`src/rtl/serial_adder.sv`:
```
// ---------------------------------------------------------------------------
// serial_adder
//
// Bit-serial, LSB-first WIDTH-bit adder with carry-in. An operand pair is
// accepted through a valid/ready start handshake. One result bit is produced
// per clock using a single carry flop. The finished sum, carry-out and
// two's-complement overflow flag are presented through a valid/ready result
// handshake.
//
// Ports
//   clk          in   single clock, rising edge
//   rst_n        in   asynchronous active-low reset
//   start_valid  in   operand pair and carry_in are valid
//   start_ready  out  block can accept operands (IDLE only)
//   addend_a     in   first operand  [WIDTH-1:0]
//   addend_b     in   second operand [WIDTH-1:0]
//   carry_in     in   carry into bit 0
//   sum_valid    out  result is valid (DONE only)
//   sum_ready    in   consumer accepts the result
//   sum          out  addend_a + addend_b + carry_in mod 2^WIDTH
//   carry_out    out  carry out of bit WIDTH-1
//   overflow     out  carry into MSB XOR carry out of MSB
// ---------------------------------------------------------------------------
module serial_adder #(
    parameter int WIDTH = 8
) (
    input  logic             clk,
    input  logic             rst_n,
    input  logic             start_valid,
    output logic             start_ready,
    input  logic [WIDTH-1:0] addend_a,
    input  logic [WIDTH-1:0] addend_b,
    input  logic             carry_in,
    output logic             sum_valid,
    input  logic             sum_ready,
    output logic [WIDTH-1:0] sum,
    output logic             carry_out,
    output logic             overflow
);

    // Counter has to be able to reach WIDTH, hence clog2(WIDTH+1).
    localparam int              CW       = $clog2(WIDTH + 1);
    localparam logic [CW-1:0]   LAST_BIT = CW'(WIDTH - 1);

    typedef enum logic [1:0] {
        IDLE  = 2'd0,
        SHIFT = 2'd1,
        DONE  = 2'd2
    } state_t;

    state_t             state_q,      state_d;
    logic [WIDTH-1:0]   opA_q,        opA_d;
    logic [WIDTH-1:0]   opB_q,        opB_d;
    logic               carry_q,      carry_d;
    logic [CW-1:0]      bitCnt_q,     bitCnt_d;
    logic [WIDTH-2:0]   sumShift_q,   sumShift_d;
    logic [WIDTH-1:0]   sum_q,        sum_d;
    logic               carryOut_q,   carryOut_d;
    logic               overflow_q,   overflow_d;

    logic               bitSum;
    logic               carryNext;
    logic [WIDTH-1:0]   sumShiftNext;

    // Full-adder cell operating on the current LSBs and the carry flop.
    always_comb begin
        bitSum    = opA_q[0] ^ opB_q[0] ^ carry_q;
        carryNext = (opA_q[0] & opB_q[0]) |
                    (opA_q[0] & carry_q)  |
                    (opB_q[0] & carry_q);
    end

    // The partial sum register only holds the first WIDTH-1 bits; the last
    // bit goes straight into the result register together with them, so the
    // combined vector is both the shifted partial sum and the final result.
    always_comb begin
        sumShiftNext = {bitSum, sumShift_q};
    end

    // Next-state and datapath control. Everything holds by default; only the
    // accept edge, each SHIFT cycle and the result handshake change state.
    always_comb begin
        state_d    = state_q;
        opA_d      = opA_q;
        opB_d      = opB_q;
        carry_d    = carry_q;
        bitCnt_d   = bitCnt_q;
        sumShift_d = sumShift_q;
        sum_d      = sum_q;
        carryOut_d = carryOut_q;
        overflow_d = overflow_q;

        case (state_q)
            IDLE: begin
                if (start_valid) begin
                    state_d  = SHIFT;
                    opA_d    = addend_a;
                    opB_d    = addend_b;
                    carry_d  = carry_in;
                    bitCnt_d = '0;
                end
            end

            SHIFT: begin
                opA_d      = opA_q >> 1;
                opB_d      = opB_q >> 1;
                carry_d    = carryNext;
                sumShift_d = sumShiftNext[WIDTH-1:1];
                bitCnt_d   = bitCnt_q + CW'(1);
                // On the MSB cycle carry_q is the carry into the MSB, so the
                // overflow flag is simply that carry against the carry out.
                if (bitCnt_q == LAST_BIT) begin
                    state_d    = DONE;
                    sum_d      = sumShiftNext;
                    carryOut_d = carryNext;
                    overflow_d = carry_q ^ carryNext;
                end
            end

            DONE: begin
                if (sum_ready) begin
                    state_d = IDLE;
                end
            end

            default: begin
                state_d = IDLE;
            end
        endcase
    end

    // State and datapath registers; reset aborts any operation in flight
    // and clears every register including the visible result.
    always_ff @(posedge clk or negedge rst_n) begin
        if (!rst_n) begin
            state_q    <= IDLE;
            opA_q      <= '0;
            opB_q      <= '0;
            carry_q    <= 1'b0;
            bitCnt_q   <= '0;
            sumShift_q <= '0;
            sum_q      <= '0;
            carryOut_q <= 1'b0;
            overflow_q <= 1'b0;
        end else begin
            state_q    <= state_d;
            opA_q      <= opA_d;
            opB_q      <= opB_d;
            carry_q    <= carry_d;
            bitCnt_q   <= bitCnt_d;
            sumShift_q <= sumShift_d;
            sum_q      <= sum_d;
            carryOut_q <= carryOut_d;
            overflow_q <= overflow_d;
        end
    end

    // Handshake flags decode straight from the state register; the result
    // outputs come from their own registers so they stay put while the next
    // operation is being shifted.
    always_comb begin
        start_ready = (state_q == IDLE);
        sum_valid   = (state_q == DONE);
        sum         = sum_q;
        carry_out   = carryOut_q;
        overflow    = overflow_q;
    end

endmodule

```
`config.mk`:
```
export PLATFORM = ihp-sg13g2
export DESIGN_NAME = serial_adder
export DESIGN_NICKNAME = d
export VERILOG_FILES = /design/src/rtl/serial_adder.sv
export SDC_FILE = /design/constraint.sdc
export NUM_CORES = 1
export LEC_CHECK = 0
export BUFFER_PORTS_ARGS = -buffer_cell sg13g2_buf_2
export CAP_MARGIN = 25
export CORE_MARGIN = 22
export CORE_UTILIZATION = 40
export CTS_CLUSTER_DIAMETER = 30
export CTS_CLUSTER_SIZE = 5
export DETAILED_ROUTE_END_ITERATION = 8
export GPL_TIMING_DRIVEN = 0
export SYNTH_ARGS = -nofsm -noshare
export SYNTH_HDL_FRONTEND = slang
export SYNTH_SLANG_ARGS = --single-unit
```
`constraint.sdc`:
```
create_clock -name clk -period 2.7 [get_ports clk]
set_input_delay 0.81 -clock clk [delete_from_list [all_inputs] [get_ports clk]]
set_output_delay 0.81 -clock clk [all_outputs]
set_load 0.005 [all_outputs]
```
[Yosys cells after proc, flatten, opt, wreduce, memory -nomap -nowiden]
Cells that the tools add are included.
Storage, ports and cells
  bits of input ports: 21
  output and inout bits: 12
  bits in registers: 40
  logic and storage cells: 41
Cells by class
  add/subtract/negate cells: 1
  reductions and logical operators: 5
  mux-type cells: 12
  eq/ne operators: 6
  bitwise gates (word level): 8
Operators with widths (number)
  case mux 8 bit (2 select lines): 2
  two-way mux 8 bit: 2
  case mux 4 bit (2 select lines): 1
  two-way mux 2 bit: 3
  case mux 2 bit (3 select lines): 1
  adder 4 x 1 -> 4 bit, second input constant: 1
  == test 4 x 3 -> 1 bit, second input constant: 1
  two-way mux 4 bit: 1
  inequality test 2 bit, second input constant: 2
  AND reduction 2 bit: 2
  bitwise AND 1 bit: 3
  AND reduction 3 bit: 1
  bitwise XOR 1 bit: 3
  == test 2 x 1 -> 1 bit, second input constant: 1
  == test 2 bit, second input constant: 1
  zero test 2 bit: 1
  inequality test 2 x 1 -> 1 bit, second input constant: 1
  bitwise OR 1 bit: 2
  case mux 1 bit (2 select lines): 1
  nonzero test 2 bit: 1
  two-way mux 1 bit: 1

[Longest topological paths before layout]
  depth in word-level cells: 4
  gate-level depth with buffers: 6
  depth with buffers taken out: 4

[Worst setup path before layout]
Ideal clock, no wire load.
  kind: input -> register
  start point: input start_valid
  end point: register opA_q[4]
  path buffers: 2
  stages on the path: 5
  path slack: 1268 ps
  data required time: 2578 ps
  arrival: 1310 ps
  setup time: 122 ps
  cell sequence: nor2_1 -> or2_1 -> buf_1 -> buf_2 -> mux2_1
Between the ends
  word-level cells in the longest chain between the ends: 2
Ends and longest elaborated chain
  from (decl): line 29  | input logic start_valid,
  inequality test 2 bit (no line)
  AND reduction 2 bit (no line)
  to (signal assigned): line 147  | opA_q <= opA_d;
  to (decl): line 52  | logic [WIDTH-1:0] opA_q, opA_d;
No other way between the ends.
A chain may end at the register's enable or synchronous reset.

[Worst setup path in the final report]
  start point: input start_valid
  end point: register opA_q[1]
Same word-level chain as after synthesis.

==> results.ini <==
[placed_design]
port_buffers = 32
place_area_um2 = 3620
dp_hpwl_mm = 4.34
globalplace.congestion = 0.500
dp.cells = 183

[worst_setup_path]
end_kind = flip-flop
crit_start = start_valid
slowest_stage = buf_1
cp_slowest_stage_delay_ps = 210
startpoint_type = primary input
path_common_cell = buf_1
cp_top_family = buffers and inverters
endpoint = opA_q[1]
rr_worst_depth = 5
critPathMaxFanout = 8
crit_buf_inv = 4
rrSetupSlack_ps = 1470
crit_required_ps = 2810
crit_type = in2reg
cp.depth = 7
r2r_start = state_q[1]
rr_endpoint = sum[6]
crit_path_cell_trace = buf_2 > nor2_1 > or2_1 > buf_1 > buf_4 > buf_1 > mux2_1
arrival_ps = 1670

[logic_synthesis]
postSynthCellCount = 139
synth_seq_cells = 40
syn-num-nets = 160
ys_seq_area_frac = 0.605
syn_area_per_cell_um2 = 23.3
netlist_area_um2 = 3240
synth_warnings = 1
synth.distinct_cells = 23
synth_top_flop_cell = dfrbpq_1

[cts]
cts.clk_slew.worst_paths_ps = 40
postCtsSetupRepairBufs = 0
cts_resized = 0
h-tree-depth = 3
max-clock-path-buffers = 2
hold_buffers = 0
worstSkewPairLatency_ps = 220
cts_tree = built
cts-buffers-inserted = 9
cts_root_buf = buf_4
cts_num_sinks = 40

[grt]
grt_max_degree = 9
grt_pass1_wl_mm = 8.60
overflow = 0
track_usage = 0.0449
antenna_found_initial = 0
first_global_vias = 1335

[timing]
max-slew-margin-rel = 0.895
grt_setup_unrepaired = no
fmax_mhz = 639
timing_hold_violations_final = 0
skew_ps = 4.53
drv_slew = 0
drv_fanout = 0
finalCritPeriodShare = 0.579
tns_ps = 0
setup_viol = 0
min_period_ps = 1560
worst_slew_pin_slew_ps = 263

[power]
p_int_mw = 1.73
swShare = 0.223
p_clk_frac = 0.111
p_sw_mw = 0.497
p_total_mw = 2.23
peakVddDrop_uv = 6420
p_comb_frac = 0.299
power.leakage_nw = 274
seqPwrFrac = 0.590
p_per_area_nw_per_um2 = 595

[floorplanning]
dieArea_um2 = 18000
core_area_um2 = 7800
start_util = 0.415
io_pins = 33
dieWidth_um = 134
num_tap_cells = 0
die_y_um = 134
rows = 23

[route]
wire_per_inst_um = 28.3
vias = 1140
ant_nets = 0
wl_metal4_um = 7
routed_wl_mm = 5.44
wl_metal2_mm = 3.10
dr.pass1.iters = 4
drt_drc_violations_left = 0
drt_iter0_drc = 57
vias_per_cell = 5.94
wl_metal3_mm = 2.33

[finish]
nets = 215
fin_cells = 192
areaGrowthSynthToFinish_pct = 15.7
antenna_cells = 0
final_area_um2 = 3750
drive_above_1_share = 0.250
utilization = 0.480

[run_status]
status = completed

[flow_run]
drv_cap = 0

[hold_path]
min-delay-path-class = reg2reg

area by class of cell:
class	count	area [um2]
plain buffers	6	78.0
clock buffers	9	131
fillers	455	4060
inverters	6	32.7
multi-input cells	87	1170
flip-flops and latches	40	1960
repair buffers	44	377
flip-flops by register name (all words and copies together), names as in the netlist:
signal      flops
opB_q           8
bitCnt_q        4
opA_q           8
carry_out       1
sum             8
carry_q         1
overflow        1
state_q         2
sumShift_q      7
Yosys cell counts, drive strengths merged, types with 2 or more instances:
library cell   n  area share
a21oi          6       0.017
and2           3      0.0084
dfrbpq        40        0.60
o21ai          5       0.014
nor2b          2      0.0056
xnor2          3       0.013
inv            6       0.010
or2            2      0.0056
nand2b         3       0.010
nor3           3       0.011
a22oi          3       0.010
buf            6       0.024
mux2          40        0.22
nand2          7       0.016
nor2           7       0.016
power by group through the flow:
stage,clock [mW],combinational [mW],sequential (mW)
after floorplan,0,0.498,1.29
after global placement,0,0.635,1.31
after detailed placement,0,0.678,1.32
after CTS,0.255,0.677,1.32
after global routing,0.275,0.731,1.34
final,0.247,0.667,1.32
kinds of logic (layout without fill, tap and decap cells):
| group | Yosys count | count (layout) | synth area share |
|---|---|---|---|
| simple gates | 29 | 29 | 0.0784 |
| xor+xnor | 3 | 3 | 0.0134 |
| mux | 40 | 40 | 0.224 |
| flops | 40 | 40 | 0.605 |
| compound gates | 15 | 15 | 0.0453 |
| buf+inv | 12 | 65 | 0.0342 |
metal layers:
metal   global-route usage  vias up  share of wire
Metal1                   -      622              -
Metal2               0.113      516           0.57
Metal3              0.0714        2           0.43
Metal4                   0        0         0.0013
Metal5                   0        -              0
tightest hold or removal path, stage by stage (launching register included):
cell and delay (ps):
dfrbpq_1 180, nand2_1 40, o21ai_1 40
layout by cell type, fill, tap and decap left out, types with 5 or more instances in the layout:
| cell type | count |
|---|---|
| buf_4 | 11 |
| inv_1 | 6 |
| mux2_1 | 40 |
| nor2_1 | 7 |
| dfrbpq_1 | 40 |
| a21oi_1 | 6 |
| nand2_1 | 7 |
| buf_2 | 34 |
| o21ai_1 | 5 |
| buf_1 | 13 |
stage by stage:
step | hold slack, ps | worst slack [ps]
detailed placement | 280 | 885
finish | 286 | 1140
CTS | 292 | 1130
global placement | 279 | 1130
global route | 305 | 1080
floorplan | 262 | 1270
how the worst min path moves through the flow:
stage                     slack, ps        to  cells past startpoint      from
final                           290  opB_q[6]                      2  opB_q[6]
after global routing            310  opB_q[6]                      2  opB_q[6]
after CTS                       290  opB_q[6]                      2  opB_q[6]
after detailed placement        280  opB_q[6]                      2  opB_q[6]
after global placement          280  opA_q[6]                      2  opA_q[6]
after floorplan                 260  opA_q[6]                      2  opA_q[6]
No activity file was read; power rests on OpenSTA's default activity.
